[src/rtl/i2c_cfg_slave.sv]
// I2C register-write target: raw SCL/SDA in, one write strobe per data byte, local register file (read-back under I2C_SLAVE_READ_EN).
// Latency: 2-flop sync + 1 history cycle on the bus; wr_valid one cycle after the 8th data bit is sampled.
// Backpressure: none; the bus master paces every transfer and the target only ACKs/NACKs.
module i2c_cfg_slave #(
    parameter logic [6:0] SLAVE_ADDR = 7'b111_0100,
    parameter int         DATA_WIDTH = 8
) (
    input  logic                  clk,
    input  logic                  arst_n,
    input  logic                  scl_i,
    input  logic                  sda_i,
    output logic                  sda_oe,
    output logic                  wr_valid,
    output logic [DATA_WIDTH-1:0] wr_addr,
    output logic [DATA_WIDTH-1:0] wr_data,
    output logic                  busy
);
    localparam int            CW   = $clog2(DATA_WIDTH + 1);
    localparam logic [CW-1:0] LAST = CW'(DATA_WIDTH - 1);
    localparam logic [CW-1:0] FULL = CW'(DATA_WIDTH);

    typedef enum logic [3:0] {
        IDLE, ADDR, ADDR_ACK, REG, REG_ACK, WDATA, WDATA_ACK, RDATA, RDATA_ACK
    } state_t;

    state_t                state, state_nxt;
    logic                  oe_nxt;
    logic                  scl_s1, scl_s, scl_d, sda_s1, sda_s, sda_d;
    logic                  scl_rise, scl_fall, start, stop;
    logic [CW-1:0]         cnt;
    logic [DATA_WIDTH-2:0] rx_sh;
    logic [DATA_WIDTH-1:0] rx_next;
    logic [DATA_WIDTH-1:0] ptr;
    logic                  last_bit, addr_hit, rx_phase, ack_phase;
    logic [DATA_WIDTH-1:0] regs [2**DATA_WIDTH];
`ifdef I2C_SLAVE_READ_EN
    logic                  rw_q;
    logic [DATA_WIDTH-2:0] tx_sh;
`endif

    // Idle-high reset values keep a released bus from looking like an edge.
    always_ff @(posedge clk or negedge arst_n) begin
        if (!arst_n) begin
            scl_s1 <= 1'b1;
            scl_s  <= 1'b1;
            scl_d  <= 1'b1;
            sda_s1 <= 1'b1;
            sda_s  <= 1'b1;
            sda_d  <= 1'b1;
        end else begin
            scl_s1 <= scl_i;
            scl_s  <= scl_s1;
            scl_d  <= scl_s;
            sda_s1 <= sda_i;
            sda_s  <= sda_s1;
            sda_d  <= sda_s;
        end
    end

    assign scl_rise  = scl_s & ~scl_d;
    assign scl_fall  = ~scl_s & scl_d;
    assign start     = scl_s & scl_d & sda_d & ~sda_s;
    assign stop      = scl_s & scl_d & ~sda_d & sda_s;
    assign rx_next   = {rx_sh, sda_s};
    assign last_bit  = scl_rise && (cnt == LAST);
    assign rx_phase  = (state == ADDR) || (state == REG) || (state == WDATA) || (state == RDATA);
    assign ack_phase = (state == ADDR_ACK) || (state == REG_ACK) || (state == WDATA_ACK) || (state == RDATA_ACK);
`ifdef I2C_SLAVE_READ_EN
    assign addr_hit  = (rx_next[DATA_WIDTH-1 -: 7] == SLAVE_ADDR);
`else
    assign addr_hit  = (rx_next[DATA_WIDTH-1 -: 7] == SLAVE_ADDR) && !rx_next[0];
`endif

    always_ff @(posedge clk or negedge arst_n) begin
        if (!arst_n) begin
            state  <= IDLE;
            sda_oe <= 1'b0;
        end else begin
            state  <= state_nxt;
            sda_oe <= oe_nxt;
        end
    end

    // sda_oe only moves on SCL falls (or START/STOP), so it lands the cycle after the edge.
    always_comb begin
        state_nxt = state;
        oe_nxt    = sda_oe;
        if (start) begin
            state_nxt = ADDR;
            oe_nxt    = 1'b0;
        end else if (stop) begin
            state_nxt = IDLE;
            oe_nxt    = 1'b0;
        end else begin
            case (state)
                ADDR: begin
                    if (last_bit && !addr_hit) begin
                        state_nxt = IDLE;
                    end else if (scl_fall && cnt == FULL) begin
                        state_nxt = ADDR_ACK;
                        oe_nxt    = 1'b1;
                    end
                end
                ADDR_ACK: begin
                    if (scl_fall) begin
`ifdef I2C_SLAVE_READ_EN
                        if (rw_q) begin
                            state_nxt = RDATA;
                            oe_nxt    = ~regs[ptr][DATA_WIDTH-1];
                        end else begin
                            state_nxt = REG;
                            oe_nxt    = 1'b0;
                        end
`else
                        state_nxt = REG;
                        oe_nxt    = 1'b0;
`endif
                    end
                end
                REG: begin
                    if (scl_fall && cnt == FULL) begin
                        state_nxt = REG_ACK;
                        oe_nxt    = 1'b1;
                    end
                end
                REG_ACK, WDATA_ACK: begin
                    if (scl_fall) begin
                        state_nxt = WDATA;
                        oe_nxt    = 1'b0;
                    end
                end
                WDATA: begin
                    if (scl_fall && cnt == FULL) begin
                        state_nxt = WDATA_ACK;
                        oe_nxt    = 1'b1;
                    end
                end
`ifdef I2C_SLAVE_READ_EN
                RDATA: begin
                    if (scl_fall) begin
                        if (cnt == FULL) begin
                            state_nxt = RDATA_ACK;
                            oe_nxt    = 1'b0;
                        end else begin
                            oe_nxt    = ~tx_sh[DATA_WIDTH-2];
                        end
                    end
                end
                RDATA_ACK: begin
                    if (scl_rise && sda_s) begin
                        state_nxt = IDLE;
                    end else if (scl_fall) begin
                        state_nxt = RDATA;
                        oe_nxt    = ~regs[ptr][DATA_WIDTH-1];
                    end
                end
`endif
                default: ;
            endcase
        end
    end

    always_ff @(posedge clk or negedge arst_n) begin
        if (!arst_n) begin
            cnt      <= '0;
            rx_sh    <= '0;
            ptr      <= '0;
            wr_valid <= 1'b0;
            wr_addr  <= '0;
            wr_data  <= '0;
            busy     <= 1'b0;
        end else begin
            wr_valid <= 1'b0;
            if (start) begin
                busy <= 1'b1;
            end else if (stop) begin
                busy <= 1'b0;
            end
            if (start || stop) begin
                cnt <= '0;
            end else begin
                if (scl_rise && rx_phase) begin
                    rx_sh <= rx_next[DATA_WIDTH-2:0];
                    cnt   <= cnt + 1'b1;
                end
                if (scl_fall && ack_phase) begin
                    cnt <= '0;
                end
                if (last_bit && state == REG) begin
                    ptr <= rx_next;
                end
                if (last_bit && state == WDATA) begin
                    wr_valid <= 1'b1;
                    wr_addr  <= ptr;
                    wr_data  <= rx_next;
                    ptr      <= ptr + 1'b1;
                end
`ifdef I2C_SLAVE_READ_EN
                // Master ACK on a read byte advances to the next register.
                if (scl_rise && state == RDATA_ACK && !sda_s) begin
                    ptr <= ptr + 1'b1;
                end
`endif
            end
        end
    end

`ifdef I2C_SLAVE_READ_EN
    always_ff @(posedge clk or negedge arst_n) begin
        if (!arst_n) begin
            rw_q  <= 1'b0;
            tx_sh <= '0;
        end else begin
            if (last_bit && state == ADDR) begin
                rw_q <= rx_next[0];
            end
            if (scl_fall && !start && !stop && state_nxt == RDATA && state != RDATA) begin
                tx_sh <= regs[ptr][DATA_WIDTH-2:0];
            end else if (scl_fall && state == RDATA) begin
                tx_sh <= {tx_sh[DATA_WIDTH-3:0], 1'b0};
            end
        end
    end
`endif

    // Register file contents survive reset.
    always_ff @(posedge clk) begin
        if (wr_valid) begin
            regs[wr_addr] <= wr_data;
        end
    end

endmodule
[config.mk]
export PLATFORM = asap7
export DESIGN_NAME = i2c_cfg_slave
export DESIGN_NICKNAME = d
export VERILOG_FILES = /design/src/rtl/i2c_cfg_slave.sv
export SDC_FILE = /design/constraint.sdc
export NUM_CORES = 1
export LEC_CHECK = 0
export ABC_CLOCK_PERIOD_IN_PS = 460
export BUFFER_PORTS_ARGS = -buffer_cell BUFx2_ASAP7_75t_R
export CAP_MARGIN = 10
export CORE_AREA = 2 2 11.1 11.3
export CORNER = WC
export DETAILED_ROUTE_END_ITERATION = 8
export DIE_AREA = 0 0 13.1 13.3
export GPL_ROUTABILITY_DRIVEN = 0
export PLACE_DENSITY = 0.63
export SLEW_MARGIN = 25
export SYNTH_ARGS = -nofsm -noshare
export SYNTH_HDL_FRONTEND = slang
export SYNTH_SLANG_ARGS = --single-unit
[constraint.sdc]
# times in ps, capacitances in fF
create_clock -name clk -period 460 [get_ports clk]
set_clock_uncertainty 5 [all_clocks]
set_input_delay 92 -clock clk [delete_from_list [all_inputs] [get_ports clk]]
set_output_delay 92 -clock clk [all_outputs]
set_load 2 [all_outputs]
==> impl_metrics.json, run 1 <==
{
  "yosysMostFrequentCell": "DFFASRHQNx1",
  "fin_crit_sh_pct": 97.15,
  "drv_slew": 0,
  "slew_headroom_pct": 37.00,
  "nets": 336,
  "die-height_um": 13.30,
  "finalSetupTns_ps": 0,
  "cts_buffer_depth": 2,
  "power-per-cell-area_nw_per_um2": 5841,
  "numCtsBuffers": 5,
  "wl_per_cell_um": 1.624,
  "cp.required_ps": 511,
  "drc": 0,
  "synth.top_cell.area_share_pct": 49.51,
  "num_rows": 33,
  "netlist_area_sq_um": 35.98,
  "root_buffer": "BUFx2",
  "insertion_delay_ps": 85,
  "start_util_pct": 44.78,
  "worstPathArrival_ps": 498,
  "critPathMaxFanout": 4,
  "diodes": 0,
  "hold_class": "input port to flop",
  "status": "finished clean",
  "rsz0062_at_grt": "no",
  "final-setup-viol-count": 0,
  "h-tree-depth": 2,
  "worstSetupStartpointType": "flop",
  "fin_hold_ws_ps": 15.13,
  "ys_seq_area_share_pct": 49.51,
  "routed_wl_um": 648,
  "grt_max_degree": 27,
  "worstSetupPathType": "flop to flop",
  "cts_tree": "done",
  "drt-initial-drc-count": 40,
  "first_pass_iters": 3,
  "syn_to_final_growth_pct": 18.88,
  "async_flop_share_pct": 100.0,
  "core_sq_um": 80.35,
  "io_buffers": 22,
  "ys_warn_count": 1,
  "maxCapViolations": 0,
  "die_x_um": 13.10,
  "fmax_ghz": 2.238,
  "clock-sinks": 47,
  "hold_violations": 0,
  "endpoint_kind": "flop",
  "yosysTopAreaCell": "DFFASRHQNx1",
  "period_needed_ps": 446.9,
  "grt_pass1_vias": 2217,
  "dpl.hpwl_um": 503.7,
  "io_pins": 23,
  "overflow": 0,
  "final_antenna_net_count": 0,
  "routed-via-count": 2386,
  "cts.clk_slew.worst_paths_ps": 67,
  "ys_ff_latch": 47,
  "track_usage_pct": 4.673,
  "avgSynthCellArea_sq_um": 0.1434,
  "synthTopCellsByCount": "DFFASRHQNx1 (47), INVx1 (38), OA21x2 (34)",
  "ys_top_cells_by_area": "DFFASRHQNx1 (50%), OA21x2 (9.6%), INVx1 (4.6%)",
  "p_leak_nw": 444.6,
  "die_area_sq_um": 174.2,
  "ys_types": 37,
  "ys.flop_type": "DFFASRHQNx1",
  "synth_cells": 251,
  "viasPerCell": 5.980,
  "grt_pass1_wl_um": 1063,
  "layout-drive-gt1-share_pct": 34.53,
  "max-vdd-ir-drop_mv": 1.760,
  "ff2ff_setup_slack_ps": 13,
  "worstMarginPinSlew_ps": 201.6
}
==> routing by layer <==
| metal | share of wire [%] | vias up | wire length [um] | track usage, % |
|---|---|---|---|---|
| M2 | 38 | 1336 | 246 | 9.994 |
| M5 | 1.1 | 0 | 7 | 0.8982 |
| M4 | 6.8 | 17 | 44 | 1.626 |
| M6 | 0 | 0 | 0 | 0 |
| M3 | 54 | 88 | 349 | 10.07 |
| M1 | - | 945 | - | - |
| M7 | 0 | - | 0 | 0 |
==> area by class of cell <==
type / instances / area [sq um]
Tap cell: 66 / 1.925
Clock buffer: 7 / 0.7436
Tie cell: 47 / 2.056
Sequential cell: 47 / 17.82
Timing Repair Buffer: 42 / 3.091
Multi-Input combinational cell: 148 / 15.19
Clock inverter: 1 / 0.07290
Fill cell: 433 / 37.57
Inverter: 41 / 1.881
==> timing repair <==
action | 4_1_cts | 5_1_grt
gates resized for setup | 0 | 1
setup buffers | 0 | 0
setup endpoints to repair | 0 | 6
hold buffers | 2 | 0
endpoints found under the hold margin | 2 | 0
==> where the power goes <==
group	switching [mW]	leakage [nW]	internal, mW
clock	0.0296	13.3	0.0224
combinational	0.0522	332	0.0492
sequential	0.0126	99.2	0.0835
==> critical path, cell delays in order, from the launching register on <==
cell,delay [ps]
DFFASRHQNx1,120
OR4x1,70
OR3x1,59
OR2x2,47
OR4x2,73
OAI21x1,14
AO21x1,31
==> worst paths after layout <==
kind / startpoint / endpoint / cells past startpoint
worst max-delay path: ptr[2]$_DFFE_PN0P_ / ptr[7]$_DFFE_PN0P_ / 6
worst min-delay path: sda_i / sda_s1$_DFF_PN1_ / 2
worst max register to register: ptr[2]$_DFFE_PN0P_ / ptr[7]$_DFFE_PN0P_ / 6
worst min register to register: scl_s1$_DFF_PN1_ / scl_s$_DFF_PN1_ / 1
max in group asynchronous: arst_n / ptr[6]$_DFFE_PN0P_ / 2
min in group asynchronous: arst_n / wr_data[7]$_DFFE_PN0P_ / 1
==> kinds of logic (layout without fill, tap and decap cells) <==
family          Yosys count  in the layout  synth area share (%)
other cells               1             47                0.1216
xor+xnor                  4              4                 1.783
buf+inv                  55             91                 8.185
simple gates             67             67                 17.54
flops                    47             47                 49.51
compound gates           76             76                 22.49
fa+ha+maj                 1              1                0.3647
==> placed cells by master (no fill, tap or decap), types with 3 or more instances in the layout <==
cell type and count:
OA21x2 34, AND2x2 10, BUFx2 45, AND3x1 5, AO21x1 18, OR2x2 5
NOR2x1 5, DFFASRHQNx1 47, AOI21x1 7, OR3x1 12, XNOR2x2 3, NAND2x1 16
INVx1 38, OAI21x1 6, TIEHIx1 47
==> registers in the layout, summed over array words and instances, names as in the netlist <==
signal	cells
ptr	8
wr_addr	8
wr_data	8
rx_sh	7
cnt	4
state	3
busy	1
scl_d	1
scl_s	1
scl_s1	1
sda_d	1
sda_oe	1
sda_s	1
sda_s1	1
wr_valid	1
==> through the flow <==
step	setup slack, ps	total power, mW	util [%]	instances	instance area, sq um
after floorplan	0.03697	0.1860	-	297	38.00
after global routing	4.888	0.2606	53.24	399	42.78
after CTS	14.29	0.2512	53.22	399	42.76
final	13.13	0.2499	53.24	399	42.78
after detailed placement	25.21	0.1997	52.02	389	41.80
after global placement	25.80	0.1989	52.02	389	41.80
Note: power is estimated with default switching activity, not from simulation.
==> inputs of run 2 (changes only) <==
- ABC_AREA: unset -> 1
- CORE_AREA: 2 2 11.1 11.3 -> 2 2 12.1 12.3
- DIE_AREA: 0 0 13.1 13.3 -> 0 0 14.1 14.3
- PLACE_DENSITY: 0.63 -> 0.56
==> impl_metrics.json, run 2 <==
{
  "status": "finished clean",
  "root_buffer": "BUFx2",
  "hold_violations": 0,
  "synth_cells": 290,
  "num_rows": 37,
  "syn_to_final_growth_pct": 18.36,
  "routed-via-count": 2471,
  "layout_common_cells": "INVx1 (53), NOR2x1 (47), DFFASRHQNx1 (47), TIEHIx1 (47), BUFx2 (40)",
  "synth.top_cell.area_share_pct": 45.70,
  "hold_buffers": 2,
  "wl_per_cell_um": 1.519,
  "switching_share_pct": 43.64,
  "dpl.hpwl_um": 542.1,
  "synthTopCellsByCount": "INVx1 (53), DFFASRHQNx1 (47), NOR2x1 (47)",
  "routed_wl_um": 679,
  "pre_cts_slack_ps": 28.65,
  "cts.clk_slew.worst_paths_ps": 65,
  "post-cts-setup-buffers": 0,
  "multi_input_area_sq_um": 17.41,
  "placed_cell_area_sq_um": 44.94,
  "start_util_pct": 38.85,
  "yosysMostFrequentCell": "INVx1",
  "crit_path_max_incr_delay_ps": 141,
  "grt_max_degree": 26,
  "ys_seq_area_share_pct": 45.70,
  "first_pass_iters": 3,
  "post_cts_resized": 0,
  "netlist_area_sq_um": 38.99,
  "top_regs": "ptr x8, wr_addr x8, wr_data x8",
  "drv_slew": 0,
  "final_common_cell": "INVx1",
  "slew_headroom_pct": 38.40,
  "ys_warn_count": 1,
  "ys_types": 29,
  "grt_pass1_vias": 2354,
  "p_leak_nw": 458.4,
  "ff2ff_setup_slack_ps": 20,
  "nets": 376,
  "stdcell_count": 447,
  "finalSetupTns_ps": 0,
  "h-tree-depth": 2,
  "ys.flop_type": "DFFASRHQNx1",
  "core_sq_um": 100.3,
  "switchingPower_mw": 0.1077,
  "path_cells": "NAND3x2 > NOR2x2 > NAND2x2 > INVx2 > NAND2x1 > AO21x1 > AND2x2",
  "fmax_ghz": 2.274,
  "critPathBufInv": 1,
  "cts_buffer_depth": 2,
  "io_buffers": 22,
  "viasPerCell": 5.528,
  "io_pins": 23,
  "diodes": 0,
  "fin_crit_sh_pct": 95.60,
  "max-vdd-ir-drop_mv": 2.475,
  "rsz0062_at_grt": "no",
  "worstMarginPinSlew_ps": 197.1,
  "worstSetupStartpointType": "flop",
  "register_area_sq_um": 17.82,
  "crit_path_top_delay_cell": "DFFASRHQNx1",
  "fin_hold_ws_ps": 16.41,
  "final-setup-viol-count": 0,
  "die_area_sq_um": 201.6,
  "internal_power_mw": 0.1387,
  "yosysTopAreaCell": "DFFASRHQNx1",
  "die-height_um": 14.30,
  "cts_tree": "done",
  "ys_ff_latch": 47,
  "cp.required_ps": 518,
  "die_x_um": 14.10,
  "async_flop_share_pct": 100.0,
  "drt-initial-drc-count": 27,
  "fin_area_sq_um": 46.15,
  "cp_top_family": "simple AND/OR/NAND/NOR gates",
  "overflow": 0,
  "critPathMaxFanout": 15,
  "clkPwrFrac_pct": 22.1,
  "final_antenna_net_count": 0,
  "hold_class": "input port to flop",
  "grt_pass1_wl_um": 1144,
  "ys_top_cells_by_area": "DFFASRHQNx1 (46%), NOR2x1 (11%), AO21x1 (6.3%)",
  "avgSynthCellArea_sq_um": 0.1344,
  "seq_power_share_pct": 37.4,
  "fin_ws_ps": 20.24,
  "worstSetupPathType": "flop to flop",
  "worstPathArrival_ps": 498,
  "numCtsBuffers": 5,
  "drc": 0,
  "power-per-cell-area_nw_per_um2": 5351,
  "maxCapViolations": 0,
  "clock-sinks": 47,
  "endpoint_kind": "flop",
  "track_usage_pct": 4.291,
  "power.total_mw": 0.2469,
  "period_needed_ps": 439.8,
  "fillers": 548,
  "dp_cells": 437,
  "insertion_delay_ps": 88,
  "power.share.combinational_pct": 40.5,
  "layout-drive-gt1-share_pct": 20.91,
  "final_core_util_pct": 45.99
}
-- run 2: layout make-up --
class	count	area share, %
Tap cell	74	4.676
Multi-Input combinational cell	172	37.73
Timing Repair Buffer	37	5.972
Inverter	62	6.256
Clock buffer	7	1.611
Sequential cell	47	38.61
Tie cell	47	4.455
Clock inverter	1	0.6951
-- run 2: path summary, 6_finish.rpt --
| kind | startpoint | end | cells after the start |
|---|---|---|---|
| max reg2reg | scl_d$_DFF_PN1_ | ptr[2]$_DFFE_PN0P_ | 7 |
| max in group asynchronous | arst_n | cnt[0]$_DFFE_PN0P_ | 2 |
| min in group asynchronous | arst_n | wr_addr[2]$_DFFE_PN0P_ | 1 |
| max | scl_d$_DFF_PN1_ | ptr[2]$_DFFE_PN0P_ | 7 |
| min | scl_i | scl_s1$_DFF_PN1_ | 2 |
| min reg2reg | scl_s1$_DFF_PN1_ | scl_s$_DFF_PN1_ | 1 |
-- run 2: worst register-to-register path, stage by stage, from the launching register on --
cell and delay (ps):
DFFASRHQNx1 141, NAND3x2 50, NOR2x2 36, NAND2x2 69, INVx2 40, NAND2x1 22, AO21x1 28, AND2x2 29
-- run 2: logic make-up (layout without fill, tap and decap cells) --
family	count (synthesis)	count (layout)	synth area share (%)
AOI/OAI and AO/OA	66	66	17.91
xor gates and xnor gates	2	2	0.8227
buffers and inverters	70	107	9.536
other	1	47	0.1122
DFF	47	47	45.70
and+or+nand+nor	104	104	25.92
-- run 2: routing by layer --
| metal | vias to the layer above | track usage (%) | routed length, um |
|---|---|---|---|
| M7 | - | 0 | 0 |
| M6 | 0 | 0 | 0 |
| M5 | 0 | 1.100 | 14 |
| M4 | 19 | 1.462 | 29 |
| M3 | 59 | 8.605 | 334 |
| M2 | 1390 | 9.677 | 300 |
| M1 | 1003 | - | - |
-- run 2: power by group through the flow --
stage                     Clock (mW)  Sequential, mW  Combinational [mW]
final                         0.0546          0.0924              0.0999
after CTS                     0.0569          0.0927               0.100
after global routing          0.0595          0.0938               0.106
after global placement             0          0.0946              0.0995
after detailed placement           0          0.0948               0.100
after floorplan                    0          0.0955              0.0825
==> inputs of run 3 (changes only) <==
- CORE_AREA: 2 2 12.1 12.3 -> 2 2 10.3 14.6
- DIE_AREA: 0 0 14.1 14.3 -> 0 0 12.3 16.6
==> impl_metrics.json, run 3 (synthesis results as in run 2) <==
{
  "overflow": 0,
  "numCtsBuffers": 5,
  "h-tree-depth": 2,
  "cts_tree": "done",
  "layout_common_cells": "INVx1 (53), NOR2x1 (47), DFFASRHQNx1 (47), TIEHIx1 (47), BUFx2 (29)",
  "path_cells": "INVx2 > AND3x1 > INVx1 > NAND2x1 > AOI21x1 > NOR2x1 > NAND2x1 > OAI21x1",
  "num_rows": 46,
  "worstMarginPinSlew_ps": 196.3,
  "io_pins": 23,
  "cts.clk_slew.worst_paths_ps": 43,
  "final_common_cell": "INVx1",
  "crit_top_cell": "NAND2x1",
  "die-height_um": 16.60,
  "clock-sinks": 47,
  "start_util_pct": 38.24,
  "cp_top_family": "simple AND/OR/NAND/NOR gates",
  "syn_to_final_growth_pct": 18.14,
  "grt_pass1_vias": 2395,
  "crit_path_top_delay_cell": "DFFASRHQNx1",
  "final_antenna_net_count": 0,
  "max-vdd-ir-drop_mv": 1.514,
  "cts_buffer_depth": 2,
  "m3_length_um": 364,
  "grt_max_degree": 27,
  "track_usage_pct": 4.297,
  "maxCapViolations": 0,
  "multi_input_area_sq_um": 17.41,
  "viasPerCell": 5.442,
  "fin_hold_ws_ps": 23.72,
  "critPathMaxFanout": 5,
  "final_core_util_pct": 45.18,
  "fin_crit_sh_pct": 93.27,
  "drv_slew": 0,
  "final-setup-viol-count": 0,
  "root_buffer": "BUFx4",
  "status": "finished clean",
  "fmax_ghz": 2.331,
  "drc": 0,
  "slew_headroom_pct": 38.66,
  "power.total_mw": 0.2458,
  "worstSetupStartpointType": "flop",
  "wl_m2_um": 261,
  "p_leak_nw": 453.7,
  "rsz0062_at_grt": "no",
  "wl_per_cell_um": 1.488,
  "first_pass_iters": 2,
  "core_sq_um": 101.9,
  "fin_ws_ps": 30.97,
  "hold_class": "input port to flop",
  "register_area_sq_um": 17.82,
  "cp.required_ps": 514,
  "fillers": 588,
  "routed_wl_um": 683,
  "top_regs": "ptr x8, wr_addr x8, wr_data x8",
  "critPathBufInv": 2,
  "routed-via-count": 2498,
  "grt_pass1_wl_um": 1154,
  "routed-wl-m4_um": 34,
  "period_needed_ps": 429.0,
  "worstSetupPathType": "flop to flop",
  "dpl.hpwl_um": 539.4,
  "diodes": 0,
  "worstPathArrival_ps": 483,
  "drt-initial-drc-count": 61,
  "hold_violations": 0,
  "finalSetupTns_ps": 0,
  "crit_path_max_incr_delay_ps": 126,
  "endpoint_kind": "flop",
  "io_buffers": 22,
  "layout-drive-gt1-share_pct": 19.62,
  "die_area_sq_um": 204.2,
  "power-per-cell-area_nw_per_um2": 5338,
  "post_cts_resized": 0,
  "nets": 370,
  "die_x_um": 12.30,
  "insertion_delay_ps": 84,
  "pre_cts_slack_ps": 34.62
}
-- run 3: routing by layer --
layer	global-route usage, %	part of all wire, %
M2	8.754	38
M3	9.197	53
M4	1.293	5.0
M5	1.497	3.2
M6	0	0
M7	0	0
-- run 3: stage by stage --
step | area, sq um | instances
4_1_cts | 46.06 | 459
2_1_floorplan | 41.00 | 336
3_5_place_dp | 45.02 | 449
5_1_grt | 46.06 | 459
6_report | 46.06 | 459
3_3_place_gp | 45.02 | 449
-- run 3: area by class of cell --
type                            instances  area share, %
Sequential cell                        47          38.68
Multi-Input combinational cell        172          37.80
Inverter                               62          6.268
Tap cell                               92          5.825
Timing Repair Buffer                   31          5.033
Tie cell                               47          4.463
Clock buffer                            6          1.551
Clock inverter                          2         0.3799
-- run 3: repair_timing --
action | CTS | global route
hold buffers | 2 | 0
setup buffers | 0 | 0
hold endpoints to repair | 2 | 0
-- run 3: where the power goes --
group / internal (mW) / switching (mW) / total, mW / leakage (nW)
Clock: 0.0245 / 0.0325 / 0.0569 / 15.3
Sequential: 0.0785 / 0.0174 / 0.0959 / 92.0
Combinational: 0.0346 / 0.0580 / 0.0930 / 346
-- run 3: worst paths after layout --
kind                                     endpoint  slack [ps]  cells past startpoint                  from
min reg2reg                       scl_s$_DFF_PN1_          62                      1      scl_s1$_DFF_PN1_
min in group asynchronous  wr_data[4]$_DFFE_PN0P_          27                      1                arst_n
max reg2reg                    sda_oe$_DFFE_PN0P_          31                      8  state[0]$_DFFE_PN0P_
max                            sda_oe$_DFFE_PN0P_          31                      8  state[0]$_DFFE_PN0P_
min                              sda_s1$_DFF_PN1_          24                      2                 sda_i
max in group asynchronous      ptr[2]$_DFFE_PN0P_         278                      2                arst_n
-- run 3: worst register-to-register path: stages, from the launching register on --
cell and delay (ps):
DFFASRHQNx1 126, INVx2 42, AND3x1 60, INVx1 30, NAND2x1 27, AOI21x1 39
NOR2x1 39, NAND2x1 23, OAI21x1 14
